`config.mk`:
```
export PLATFORM = asap7
export DESIGN_NAME = mmio_responder
export DESIGN_NICKNAME = d
export VERILOG_FILES = /design/src/rtl/mmio_responder.sv
export SDC_FILE = /design/constraint.sdc
export NUM_CORES = 1
export LEC_CHECK = 0
export BUFFER_PORTS_ARGS = -buffer_cell BUFx3_ASAP7_75t_R
export CORE_UTILIZATION = 40
export CORNER = BC
export CTS_CLUSTER_DIAMETER = 40
export DETAILED_ROUTE_END_ITERATION = 10
export MAX_ROUTING_LAYER = M5
export PLACE_DENSITY_LB_ADDON = 0.05
export SKIP_LAST_GASP = 1
export SYNTH_ARGS = -nofsm -noshare
export SYNTH_HDL_FRONTEND = slang
export SYNTH_SLANG_ARGS = --single-unit
```
`constraint.sdc`:
```
# times in ps, capacitances in fF
create_clock -name clk_i -period 512 [get_ports clk_i]
set_clock_uncertainty 15 [all_clocks]
set_input_delay 51.2 -clock clk_i [delete_from_list [all_inputs] [get_ports clk_i]]
set_output_delay 51.2 -clock clk_i [all_outputs]
set_load 0.5 [all_outputs]
```
`src/rtl/mmio_responder.sv`:
```
// mmio_responder
//   Data-side MMIO responder for the pipelined RV32 core. It answers load/store
//   requests that fall in a 256-byte window with a fixed latency. The window
//   holds a tohost exit register, a 64-bit free-running cycle counter (read
//   coherently as lo then hi) and a small console byte FIFO. The FIFO drains
//   one byte every DRAIN_DIV cycles to a byte output.
// Ports:
//   clk_i, reset_i          clock; synchronous active-high reset
//   req_valid_i, req_we_i   request present / store(1) or load(0)
//   req_addr_i, req_wdata_i byte address (word aligned), store data
//   req_ready_o             one-cycle response pulse
//   req_rdata_o, req_err_o  load data / decode error, valid with req_ready_o
//   done_o, exit_code_o     sticky completion flag and tohost wdata[31:1]
//   cons_valid_o, cons_byte_o  one-cycle console byte pulse and its byte
module mmio_responder #(
  parameter logic [31:0] BASE_ADDR  = 32'h1000_0000,
  parameter int unsigned LATENCY    = 2,
  parameter int unsigned FIFO_DEPTH = 8,
  parameter int unsigned DRAIN_DIV  = 4
) (
  input  logic        clk_i,
  input  logic        reset_i,
  input  logic        req_valid_i,
  input  logic        req_we_i,
  input  logic [31:0] req_addr_i,
  input  logic [31:0] req_wdata_i,
  output logic        req_ready_o,
  output logic [31:0] req_rdata_o,
  output logic        req_err_o,
  output logic        done_o,
  output logic [30:0] exit_code_o,
  output logic        cons_valid_o,
  output logic [7:0]  cons_byte_o
);

  localparam int unsigned        PTR_W      = (FIFO_DEPTH > 1) ? $clog2(FIFO_DEPTH) : 1;
  localparam int unsigned        CNT_W      = PTR_W + 1;
  localparam logic [3:0]         WAIT_INIT  = 4'(LATENCY - 1);
  localparam logic [7:0]         DRAIN_LAST = 8'(DRAIN_DIV - 1);
  localparam logic [CNT_W-1:0]   CNT_FULL   = CNT_W'(FIFO_DEPTH);
  localparam logic [CNT_W-1:0]   CNT_ZERO   = CNT_W'(0);
  localparam logic [PTR_W-1:0]   PTR_ONE    = PTR_W'(1);

  localparam logic [7:0] OFF_TOHOST   = 8'h00;
  localparam logic [7:0] OFF_CONS     = 8'h04;
  localparam logic [7:0] OFF_STATUS   = 8'h08;
  localparam logic [7:0] OFF_CYCLE_LO = 8'h10;
  localparam logic [7:0] OFF_CYCLE_HI = 8'h14;

  typedef enum logic [1:0] {
    S_IDLE  = 2'd0,
    S_WAIT  = 2'd1,
    S_RESP  = 2'd2,
    S_STALL = 2'd3
  } state_e;

  state_e             state_q, state_d;
  logic [3:0]         wait_q, wait_d;
  logic               we_q;
  logic [31:0]        addr_q, wdata_q;
  logic [63:0]        cycle_q, cycle_d;
  logic [31:0]        shadow_q, shadow_d;
  logic [31:0]        tohost_q, tohost_d;
  logic               done_q, done_d;
  logic [30:0]        exit_q, exit_d;
  logic [7:0]         fifo_mem_q [FIFO_DEPTH];
  logic [PTR_W-1:0]   head_q, head_d, tail_q, tail_d;
  logic [CNT_W-1:0]   count_q, count_d;
  logic [7:0]         drain_q, drain_d;
  logic               req_ready_q, req_ready_d;
  logic [31:0]        rdata_q, rdata_d;
  logic               err_q, err_d;
  logic               cons_valid_q, cons_valid_d;
  logic [7:0]         cons_byte_q, cons_byte_d;

  logic               cur_we_s;
  logic [31:0]        cur_addr_s, cur_wdata_s;
  logic               in_win_s, mapped_s, cons_wr_s, full_s, pop_s, stall_s;
  logic               enter_s, resp_go_s, push_s;
  logic [7:0]         off_s;

  // Decoder source: live inputs while IDLE (LATENCY=1 responds straight from IDLE), captured copy otherwise.
  always_comb begin
    if (state_q == S_IDLE) begin
      cur_we_s    = req_we_i;
      cur_addr_s  = req_addr_i;
      cur_wdata_s = req_wdata_i;
    end else begin
      cur_we_s    = we_q;
      cur_addr_s  = addr_q;
      cur_wdata_s = wdata_q;
    end
  end

  assign off_s     = cur_addr_s[7:0];
  assign in_win_s  = (cur_addr_s[31:8] == BASE_ADDR[31:8]);
  assign mapped_s  = (off_s == OFF_TOHOST) || (off_s == OFF_CONS) || (off_s == OFF_STATUS) ||
                     (off_s == OFF_CYCLE_LO) || (off_s == OFF_CYCLE_HI);
  assign cons_wr_s = cur_we_s && in_win_s && (off_s == OFF_CONS);
  assign full_s    = (count_q == CNT_FULL);
  assign pop_s     = (drain_q == DRAIN_LAST) && (count_q != CNT_ZERO);
  // A console push into a full FIFO waits, unless a pop frees an entry on the same edge.
  assign stall_s   = cons_wr_s && full_s && !pop_s;
  assign resp_go_s = enter_s && !stall_s;

  // FSM state register and request capture.
  always_ff @(posedge clk_i) begin
    if (reset_i) begin
      state_q <= S_IDLE;
      wait_q  <= 4'd0;
      we_q    <= 1'b0;
      addr_q  <= 32'd0;
      wdata_q <= 32'd0;
    end else begin
      state_q <= state_d;
      wait_q  <= wait_d;
      if (state_q == S_IDLE && req_valid_i) begin
        we_q    <= req_we_i;
        addr_q  <= req_addr_i;
        wdata_q <= req_wdata_i;
      end
    end
  end

  // FSM next-state logic; enter_s marks an edge that tries to move into RESP.
  always_comb begin
    state_d = state_q;
    wait_d  = wait_q;
    enter_s = 1'b0;
    case (state_q)
      S_IDLE: begin
        if (req_valid_i) begin
          wait_d = WAIT_INIT;
          if (LATENCY == 32'd1) begin
            enter_s = 1'b1;
            state_d = stall_s ? S_STALL : S_RESP;
          end else begin
            state_d = S_WAIT;
          end
        end else begin
          state_d = S_IDLE;
        end
      end
      S_WAIT: begin
        wait_d = wait_q - 4'd1;
        if (wait_q == 4'd1) begin
          enter_s = 1'b1;
          state_d = stall_s ? S_STALL : S_RESP;
        end else begin
          state_d = S_WAIT;
        end
      end
      S_RESP: begin
        state_d = S_IDLE;
      end
      S_STALL: begin
        enter_s = 1'b1;
        state_d = stall_s ? S_STALL : S_RESP;
      end
      default: begin
        state_d = S_IDLE;
      end
    endcase
  end

  // Output and side-effect logic, evaluated on the edge that enters RESP so the
  // response registers hold values that match the RESP cycle itself.
  always_comb begin
    cycle_d      = cycle_q + 64'd1;
    shadow_d     = shadow_q;
    tohost_d     = tohost_q;
    done_d       = done_q;
    exit_d       = exit_q;
    push_s       = resp_go_s && cons_wr_s;
    count_d      = count_q + CNT_W'(push_s) - CNT_W'(pop_s);
    head_d       = pop_s  ? head_q + PTR_ONE : head_q;
    tail_d       = push_s ? tail_q + PTR_ONE : tail_q;
    drain_d      = (drain_q == DRAIN_LAST) ? 8'd0 : drain_q + 8'd1;
    cons_valid_d = pop_s;
    cons_byte_d  = pop_s ? fifo_mem_q[head_q] : cons_byte_q;
    req_ready_d  = resp_go_s;
    err_d        = 1'b0;
    rdata_d      = 32'd0;
    if (resp_go_s) begin
      if (!in_win_s || !mapped_s) begin
        err_d = 1'b1;
      end else if (cur_we_s) begin
        if (off_s == OFF_TOHOST && cur_wdata_s != 32'd0) begin
          tohost_d = cur_wdata_s;
          done_d   = 1'b1;
          exit_d   = cur_wdata_s[31:1];
        end else begin
          tohost_d = tohost_q;
        end
      end else begin
        case (off_s)
          OFF_TOHOST:   rdata_d = tohost_q;
          OFF_STATUS:   rdata_d = {27'd0, 4'(count_d), (count_d == CNT_FULL)};
          OFF_CYCLE_LO: begin
            rdata_d  = cycle_d[31:0];
            shadow_d = cycle_d[63:32];
          end
          OFF_CYCLE_HI: rdata_d = shadow_q;
          default:      rdata_d = 32'd0;
        endcase
      end
    end else begin
      err_d = 1'b0;
    end
  end

  // Datapath registers: counter, shadow, tohost, FIFO control and response outputs.
  always_ff @(posedge clk_i) begin
    if (reset_i) begin
      cycle_q      <= 64'd0;
      shadow_q     <= 32'd0;
      tohost_q     <= 32'd0;
      done_q       <= 1'b0;
      exit_q       <= 31'd0;
      head_q       <= PTR_W'(0);
      tail_q       <= PTR_W'(0);
      count_q      <= CNT_ZERO;
      drain_q      <= 8'd0;
      req_ready_q  <= 1'b0;
      rdata_q      <= 32'd0;
      err_q        <= 1'b0;
      cons_valid_q <= 1'b0;
      cons_byte_q  <= 8'd0;
    end else begin
      cycle_q      <= cycle_d;
      shadow_q     <= shadow_d;
      tohost_q     <= tohost_d;
      done_q       <= done_d;
      exit_q       <= exit_d;
      head_q       <= head_d;
      tail_q       <= tail_d;
      count_q      <= count_d;
      drain_q      <= drain_d;
      req_ready_q  <= req_ready_d;
      rdata_q      <= rdata_d;
      err_q        <= err_d;
      cons_valid_q <= cons_valid_d;
      cons_byte_q  <= cons_byte_d;
    end
  end

  // Console FIFO storage; contents need no reset since the pointers qualify them.
  always_ff @(posedge clk_i) begin
    if (push_s && !reset_i) begin
      fifo_mem_q[tail_q] <= cur_wdata_s[7:0];
    end
  end

  assign req_ready_o  = req_ready_q;
  assign req_rdata_o  = rdata_q;
  assign req_err_o    = err_q;
  assign done_o       = done_q;
  assign exit_code_o  = exit_q;
  assign cons_valid_o = cons_valid_q;
  assign cons_byte_o  = cons_byte_q;

endmodule
```
==> impl_metrics.env, run 1 <==
export IMPL_hold_viol=0
export IMPL_fin_setup_tns_ps=0
export IMPL_root_buffer="BUFx8"
export IMPL_crit_arrival_ps=490
export IMPL_fin_cells=2008
export IMPL_diodes=0
export IMPL_drtIter0Drc=391
export IMPL_cts_resized=0
export IMPL_rows=86
export IMPL_yosysWarnings=1
export IMPL_power_density_nw_per_um2=8089
export IMPL_finalPower_mw=1.980
export IMPL_rsz0062_at_grt="no"
export IMPL_slew_headroom_pct=25.14
export IMPL_ir_drop_v=0.003194
export IMPL_cts_clk_slew_worst_paths_ps=15
export IMPL_initial_core_util_pct=40.52
export IMPL_period_share_pct=87.90
export IMPL_ios=143
export IMPL_fin_hold_ws_ps=4.164
export IMPL_wl_um=4934
export IMPL_die_h_um=25.45
export IMPL_synth_area_leaders="DFFHQNx1 (43%), NAND2x1 (8.1%), OA211x2 (8.0%)"
export IMPL_syn_num_nets=1736
export IMPL_hold_class="input port to flop"
export IMPL_p_leak_nw=159.2
export IMPL_status="finished, final reports clean"
export IMPL_layout_drive_gt1_share_pct=35.57
export IMPL_cts_buffers_inserted=19
export IMPL_maxCapViolCount=0
export IMPL_rr_worst_depth=14
export IMPL_cts_max_level=1
export IMPL_placedCellCount=1851
export IMPL_die_area_sq_um=647.8
export IMPL_seq_area_sq_um=94.78
export IMPL_clock_path_buffers=3
export IMPL_synth_seq_area_share_pct=43.07
export IMPL_placed_cell_area_sq_um=227.9
export IMPL_grt_pass1_wl_um=7511
export IMPL_place_hpwl_um=3330
export IMPL_fin_nets=1894
export IMPL_finalSetupViolations=0
export IMPL_avgRoutedWirePerCell_um=2.457
export IMPL_yosysMostFrequentCell="DFFHQNx1"
export IMPL_cp_required_ps=552
export IMPL_vias=14690
export IMPL_worst_r2r_endpoint="req_rdata_o[3]"
export IMPL_fillers=2724
export IMPL_ff2ff_setup_slack_ps=62
export IMPL_design_area_sq_um=244.7
export IMPL_clock_sinks=325
export IMPL_syn_to_final_growth_pct=11.24
export IMPL_crit_start="state_q[0]"
export IMPL_r2r_start="state_q[0]"
export IMPL_cp_max_fo=17
export IMPL_grt_start_max_net_pins=70
export IMPL_synthArstFlopShare_pct=0
export IMPL_grt_pass1_vias=13690
export IMPL_critical_path_startpoint_type="flop"
export IMPL_min_period_ps=450.0
export IMPL_syn_avg_cell_area_sq_um=0.1320
export IMPL_fin_util_pct=45.08
export IMPL_worst_slew_pin_slew_ps=239.6
export IMPL_synth_seq_cells=325
export IMPL_synthDistinctLibCells=45
export IMPL_netlist_area_sq_um=220.0
export IMPL_drt_first_pass_iters=4
export IMPL_synth_common_cells="DFFHQNx1 (325), NAND2x1 (203), NOR2x1 (184), INVx1 (154), OA211x2 (150)"
export IMPL_timing_fmax_ghz=2.222
export IMPL_drv_slew=0
export IMPL_clock_latency_ps=68
export IMPL_final_antenna_net_count=0
export IMPL_crit_path_end="req_rdata_o[3]"
export IMPL_synth_largest_area_cell="DFFHQNx1"
export IMPL_place_congestion=0.5987
export IMPL_synth_top_area_share_pct=43.07
export IMPL_syn_inst=1667
export IMPL_cp_end_kind="flop"
export IMPL_dpl_worst_slack_ps=71.00
export IMPL_port_buffers=142
export IMPL_grt_use_total_pct=11.82
export IMPL_via_per_inst=7.315
export IMPL_timing_worst_setup_path_type="flop to flop"
export IMPL_synthFlopType="DFFHQNx1"
export IMPL_multi_input_area_sq_um=107.4
export IMPL_route_detailed_drc=0
export IMPL_finalWorstSetupSlack_ps=61.97
export IMPL_core_area_sq_um=542.9
export IMPL_die_w_um=25.45
export IMPL_cts_tree="built"
export IMPL_gr_total_overflow=0
[registers in the layout, summed over array words and instances, names as in the netlist]
register and count:
cycle_q 64, fifo_mem_q 64, addr_q 32, req_rdata_o 32
shadow_q 32, tohost_q 32, wdata_q 32, cons_byte_o 8
drain_q 8, count_q 4, wait_q 4, head_q 3
tail_q 3, state_q 2, cons_valid_o 1, done_o 1
req_err_o 1, req_ready_o 1, we_q 1
[cells by family (layout without fill, tap and decap cells)]
kind of cell	after synthesis	after routing	share of synthesized area, %
AND/OR/NAND/NOR	621	621	25.97
AO/OA/AOI/OAI	366	366	18.79
flip-flops	325	325	43.07
buffers and inverters	300	469	8.125
XOR/XNOR	54	54	3.950
adder cells (fa/ha/maj)	1	1	0.09278
[layout by cell type (no fill, tap or decap), types with 10 or more instances in the layout]
master and n:
BUFx16f 16, NOR2x1 184, AND4x1 12, OA222x2 23, BUFx2 125, OA21x2 30
OR4x1 28, XNOR2x2 41, OR3x1 63, AND2x2 28, INVx1 153, AO21x1 107
XOR2x2 11, BUFx3 156, DFFHQNx1 324, NAND2x1 202, AOI21x1 10, AND3x1 37
OAI21x1 22, OR2x2 24, OA211x2 150
[report_power, final]
part | leakage (nW) | internal, mW | switching, mW | total [mW]
registers | 50.7 | 0.987 | 0.0218 | 1.01
logic | 101 | 0.102 | 0.116 | 0.218
clock network | 7.48 | 0.405 | 0.348 | 0.753
[repair_timing]
item	4_1_cts	5_1_grt
setup buffers	0	0
hold endpoints to repair	66	1
hold buffers	124	1
[routing by layer]
| metal | GRT usage (%) | wire, um |
|---|---|---|
| M7 | - | 0 |
| M6 | - | 0 |
| M5 | 1.616 | 136 |
| M4 | 1.443 | 211 |
| M3 | 19.16 | 2451 |
| M2 | 21.67 | 2134 |
[worst min path at each step]
stage | from | end | slack (ps) | cells after the start
final | req_wdata_i[24] | wdata_q[24] | 4 | 3
after global routing | req_wdata_i[24] | wdata_q[24] | 0.09 | 3
after CTS | req_wdata_i[25] | wdata_q[25] | 0.1 | 3
after detailed placement | done_o | done_o | 24 | 1
after global placement | done_o | done_o | 24 | 1
after floorplan | done_o | done_o | 20 | 1
[final cells by class]
class | count | area share, %
well taps | 172 | 2.049
clock inverters | 3 | 0.1191
clock buffers | 29 | 3.026
multi-input cells | 1042 | 43.90
flip-flops and latches | 325 | 38.73
repair buffers | 283 | 9.419
inverters | 154 | 2.758
[worst max-delay path, stage by stage, from the launching register on]
cell,delay (ps)
DFFHQNx1,62
NAND2x2,34
OR4x1,41
AO22x1,30
OR4x1,33
OR4x1,41
XNOR2x2,27
NOR2x1,9
FAx1,20
XOR2x2,30
XNOR2x2,28
AND3x1,14
AO21x1,16
OA222x2,23
NOR2x1,7
Power figures use the tool's default switching activity.
==> run 2: changes to the inputs <==
CORE_ASPECT_RATIO = 1.4   (was unset)
==> impl_metrics.env, run 2 (synthesis results as in run 1) <==
export IMPL_grt_pass1_vias=13670
export IMPL_die_area_sq_um=649.2
export IMPL_clock_latency_ps=70
export IMPL_fin_setup_tns_ps=0
export IMPL_syn_to_final_growth_pct=11.82
export IMPL_finalSetupViolations=0
export IMPL_rows=102
export IMPL_cts_tree="built"
export IMPL_cpPeakStageDelay_ps=62
export IMPL_core_area_sq_um=544.3
export IMPL_grt_start_max_net_pins=123
export IMPL_layout_drive_gt1_share_pct=35.67
export IMPL_rsz0062_at_grt="no"
export IMPL_cp_end_kind="flop"
export IMPL_cp_max_fo=25
export IMPL_root_buffer="BUFx8"
export IMPL_dpl_worst_slack_ps=57.61
export IMPL_worst_slew_pin_slew_ps=343.0
export IMPL_hold_viol=0
export IMPL_placed_cell_area_sq_um=228.9
export IMPL_cts_resized=0
export IMPL_status="finished with violations"
export IMPL_power_density_nw_per_um2=7963
export IMPL_place_hpwl_um=3458
export IMPL_clkPwrFrac_pct=37.6
export IMPL_timing_fmax_ghz=2.185
export IMPL_clock_sinks=325
export IMPL_route_detailed_drc=0
export IMPL_drv_slew=25
export IMPL_die_h_um=29.75
export IMPL_crit_arrival_ps=500
export IMPL_place_congestion=0.6089
export IMPL_ir_drop_v=0.002910
export IMPL_port_buffers=142
export IMPL_swShare_pct=25.44
export IMPL_p_comb_share_pct=11.0
export IMPL_critical_path_startpoint_type="flop"
export IMPL_cp_slowest_cell="DFFHQNx1"
export IMPL_finalPower_mw=1.959
export IMPL_path_cells="NAND2x2, NAND2x1, AO22x1, OR4x1, OR4x1, XNOR2x2, NOR2x1, FAx1, XOR2x2, XNOR2x2, AND3x1, AO21x1, OA222x2, NOR2x1"
export IMPL_ios=143
export IMPL_via_per_inst=7.162
export IMPL_hold_class="input port to flop"
export IMPL_placedCellCount=1881
export IMPL_gr_total_overflow=0
export IMPL_finalWorstSetupSlack_ps=54.31
export IMPL_fin_util_pct=45.20
export IMPL_maxCapViolCount=0
export IMPL_die_w_um=21.82
export IMPL_cts_clk_slew_worst_paths_ps=17
export IMPL_final_common_cell="DFFHQNx1"
export IMPL_post_cts_setup_buffer_count=0
export IMPL_fin_hold_ws_ps=0.2232
export IMPL_cpLargestDelayFamily="simple AND/OR/NAND/NOR gates"
export IMPL_cp_required_ps=554
export IMPL_initial_core_util_pct=40.42
export IMPL_grt_pass1_wl_um=7556
export IMPL_drt_first_pass_iters=4
export IMPL_grt_use_total_pct=11.85
export IMPL_p_sw_mw=0.4983
export IMPL_reg_top3="cycle_q (64), fifo_mem_q (64)"
export IMPL_cts_max_level=1
export IMPL_timing_worst_setup_path_type="flop to flop"
export IMPL_cts_buffers_inserted=18
export IMPL_min_period_ps=457.7
export IMPL_fin_nets=1896
export IMPL_period_share_pct=89.39
export IMPL_slew_headroom_pct=-7.199
export IMPL_p_int_mw=1.461
export IMPL_vias=14630
export IMPL_power_frac_seq_pct=51.4
export IMPL_p_leak_nw=159.3
export IMPL_violations="max-slew violations"
export IMPL_diodes=0
export IMPL_fin_cells=2043
export IMPL_worst_path_buf_inv=0
export IMPL_design_area_sq_um=246.0
export IMPL_final_antenna_net_count=0
export IMPL_wl_um=5025
export IMPL_avgRoutedWirePerCell_um=2.460
export IMPL_drtIter0Drc=321
export IMPL_clock_path_buffers=3
export IMPL_most_common_layout_cells="DFFHQNx1 (324), NAND2x1 (202), NOR2x1 (184)"
run 2: cell count changes in the layout (fill, tap and decap cells not counted), moves of 3 or more:
cell and change:
BUFx6f +4, BUFx3 -6, BUFx2 +7, INVx5 +4
BUFx4f -3, BUFx12 -4
run 2: repair_timing:
item	4_1_cts	5_1_grt
hold buffers	129	1
endpoints found under the setup margin	0	0
hold endpoints to repair	77	1
run 2: final cells by class:
class	instances	area, sq um
Clock buffer	25	6.707
Inverter	154	6.751
Tap cell	204	5.949
Clock inverter	7	0.9185
Fill cell	2753	298.3
Multi-Input combinational cell	1042	107.4
Sequential cell	325	94.78
Timing Repair Buffer	286	23.47
run 2: power by group through the flow:
stage	clock, mW	sequential (mW)	combinational (mW)
after floorplan	0	1.04	0.158
after detailed placement	0	1.04	0.193
after global placement	0	1.04	0.192
final	0.737	1.01	0.216
after global routing	0.773	1.01	0.226
after CTS	0.748	1.01	0.215
run 2: final timing paths:
kind	start	end	slack [ps]	depth (start not counted)
max	state_q[1]	req_rdata_o[3]	54	14
min	reset_i	cycle_q[31]	0.2	2
max reg2reg	state_q[1]	req_rdata_o[3]	54	14
min reg2reg	done_o	done_o	22	1
run 2: routing by layer:
metal  GRT usage [%]  wire (um)  vias up
M1                 -          -     5904
M2             19.45       1950     8119
M3             20.91       2719      497
M4             1.339        218      111
M5             1.987        137        0
M6                 -          0        0
M7                 -          0        -
==> run 3: changes to the inputs <==
CORE_UTILIZATION = 60   (was 40)
==> impl_metrics.env, run 3 (synthesis results as in run 1) <==
export IMPL_hold_viol=0
export IMPL_drt_first_pass_iters=4
export IMPL_slew_headroom_pct=28.71
export IMPL_p_comb_share_pct=10.7
export IMPL_syn_to_final_growth_pct=10.01
export IMPL_timing_fmax_ghz=2.186
export IMPL_status="finished, final reports clean"
export IMPL_dpl_worst_slack_ps=61.26
export IMPL_critical_path_depth=14
export IMPL_cp_end_kind="flop"
export IMPL_crit_path_end="req_rdata_o[3]"
export IMPL_die_area_sq_um=448.3
export IMPL_most_common_layout_cells="DFFHQNx1 (324), NAND2x1 (202), NOR2x1 (184)"
export IMPL_cts_tree="built"
export IMPL_worst_r2r_endpoint="req_rdata_o[3]"
export IMPL_power_frac_seq_pct=51.9
export IMPL_rows=83
export IMPL_clkPwrFrac_pct=37.4
export IMPL_r2r_start="state_q[1]"
export IMPL_ios=143
export IMPL_design_area_sq_um=242.0
export IMPL_cp_slowest_cell="DFFHQNx1"
export IMPL_cp_max_fo=25
export IMPL_clock_sinks=325
export IMPL_p_leak_nw=157.6
export IMPL_fin_hold_ws_ps=2.884
export IMPL_place_hpwl_um=3153
export IMPL_finalWorstSetupSlack_ps=54.46
export IMPL_cpLargestDelayFamily="simple AND/OR/NAND/NOR gates"
export IMPL_cts_buffers_inserted=17
export IMPL_port_buffers=142
export IMPL_rr_worst_depth=14
export IMPL_crit_start="state_q[1]"
export IMPL_gr_total_overflow=0
export IMPL_min_period_ps=457.5
export IMPL_core_area_sq_um=361.8
export IMPL_vias=14580
export IMPL_reg_top3="cycle_q (64), fifo_mem_q (64)"
export IMPL_cpPeakStageDelay_ps=61
export IMPL_place_congestion=0.6234
export IMPL_die_w_um=18.18
export IMPL_holdCritStartpoint="req_addr_i[8]"
export IMPL_final_antenna_net_count=0
export IMPL_p_sw_mw=0.4709
export IMPL_p_int_mw=1.469
export IMPL_finalPower_mw=1.940
export IMPL_ff2ff_setup_slack_ps=54
export IMPL_grt_use_total_pct=15.38
export IMPL_cp_required_ps=550
export IMPL_route_detailed_drc=0
export IMPL_critical_path_startpoint_type="flop"
export IMPL_post_cts_setup_buffer_count=0
export IMPL_die_h_um=24.66
export IMPL_avgRoutedWirePerCell_um=2.297
export IMPL_grt_pass1_vias=13480
export IMPL_root_buffer="BUFx8"
export IMPL_diodes=0
export IMPL_drv_slew=0
export IMPL_worst_slew_pin_slew_ps=228.1
export IMPL_maxCapViolCount=0
export IMPL_swShare_pct=24.27
export IMPL_worst_path_buf_inv=0
export IMPL_wl_um=4513
export IMPL_layout_drive_gt1_share_pct=34.24
export IMPL_timing_worst_setup_path_type="flop to flop"
export IMPL_fin_nets=1858
export IMPL_rsz0062_at_grt="no"
export IMPL_clock_latency_ps=68
export IMPL_cts_clk_slew_worst_paths_ps=14
export IMPL_grt_start_max_net_pins=89
export IMPL_drtIter0Drc=362
export IMPL_grt_pass1_wl_um=6921
export IMPL_initial_core_util_pct=60.81
export IMPL_fin_setup_tns_ps=0
export IMPL_placed_cell_area_sq_um=227.9
export IMPL_final_common_cell="DFFHQNx1"
export IMPL_via_per_inst=7.418
export IMPL_finalSetupViolations=0
export IMPL_period_share_pct=89.36
export IMPL_holdPathStages=3
export IMPL_cts_max_level=1
export IMPL_clock_path_buffers=3
export IMPL_path_cells="NAND2x2, NAND2x1, AO22x1, OR4x1, OR4x1, XNOR2x2, NOR2x1, FAx1, XOR2x2, XNOR2x2, AND3x1, AO21x1, OA222x2, NOR2x1"
export IMPL_power_density_nw_per_um2=8016
export IMPL_crit_arrival_ps=495
export IMPL_ir_drop_v=0.01036
export IMPL_hold_class="input port to flop"
## run 3: layer usage
metal	wire (um)	GRT usage [%]	up-vias	share of wire, %
M1	-	-	5828	-
M2	1632	25.45	7924	36
M3	2448	26.86	715	54
M4	304	2.037	110	6.7
M5	128	2.499	0	2.8
M6	0	-	0	0
M7	0	-	-	0
## run 3: power groups by stage
stage               clock (mW)  combinational, mW  sequential [mW]
global route             0.754              0.215             1.01
detailed placement           0              0.189             1.04
global placement             0              0.188             1.04
floorplan                    0              0.158             1.04
finish                   0.726              0.207             1.01
CTS                      0.730              0.203             1.01
## run 3: worst reg2reg max path, stage delays in order, from the launching register on
cell	delay (ps)
DFFHQNx1	61
NAND2x2	54
NAND2x1	36
AO22x1	32
OR4x1	33
OR4x1	40
XNOR2x2	26
NOR2x1	10
FAx1	20
XOR2x2	31
XNOR2x2	28
AND3x1	14
AO21x1	16
OA222x2	23
NOR2x1	7
## run 3: per-stage QoR
stage / util [%] / std cells
3_3_place_gp: 62.99 / 1846
6_report: 66.89 / 1965
3_5_place_dp: 62.99 / 1846
2_1_floorplan: - / 1667
4_1_cts: 66.73 / 1957
5_1_grt: 66.89 / 1965
## run 3: how the worst min path moves through the flow
stage,end,slack [ps]
6_report,addr_q[8],3
5_1_grt,wdata_q[2],0.03
4_1_cts,addr_q[9],0.2
3_5_place_dp,done_o,22
3_3_place_gp,done_o,22
2_1_floorplan,done_o,20
## run 3: timing repair
| action | in CTS | in global routing |
|---|---|---|
| resized for setup | 0 | 0 |
| hold endpoints to repair | 65 | 8 |
| hold buffers | 82 | 8 |
## run 3: final cells by class
cell class / count / area, sq um
timing repair buffer: 249 / 20.65
multi-input combinational: 1042 / 107.4
inverter: 154 / 6.751
fill: 1854 / 119.8
tap: 166 / 4.841
clock buffer: 27 / 7.042
sequential: 325 / 94.78
clock inverter: 2 / 0.5249
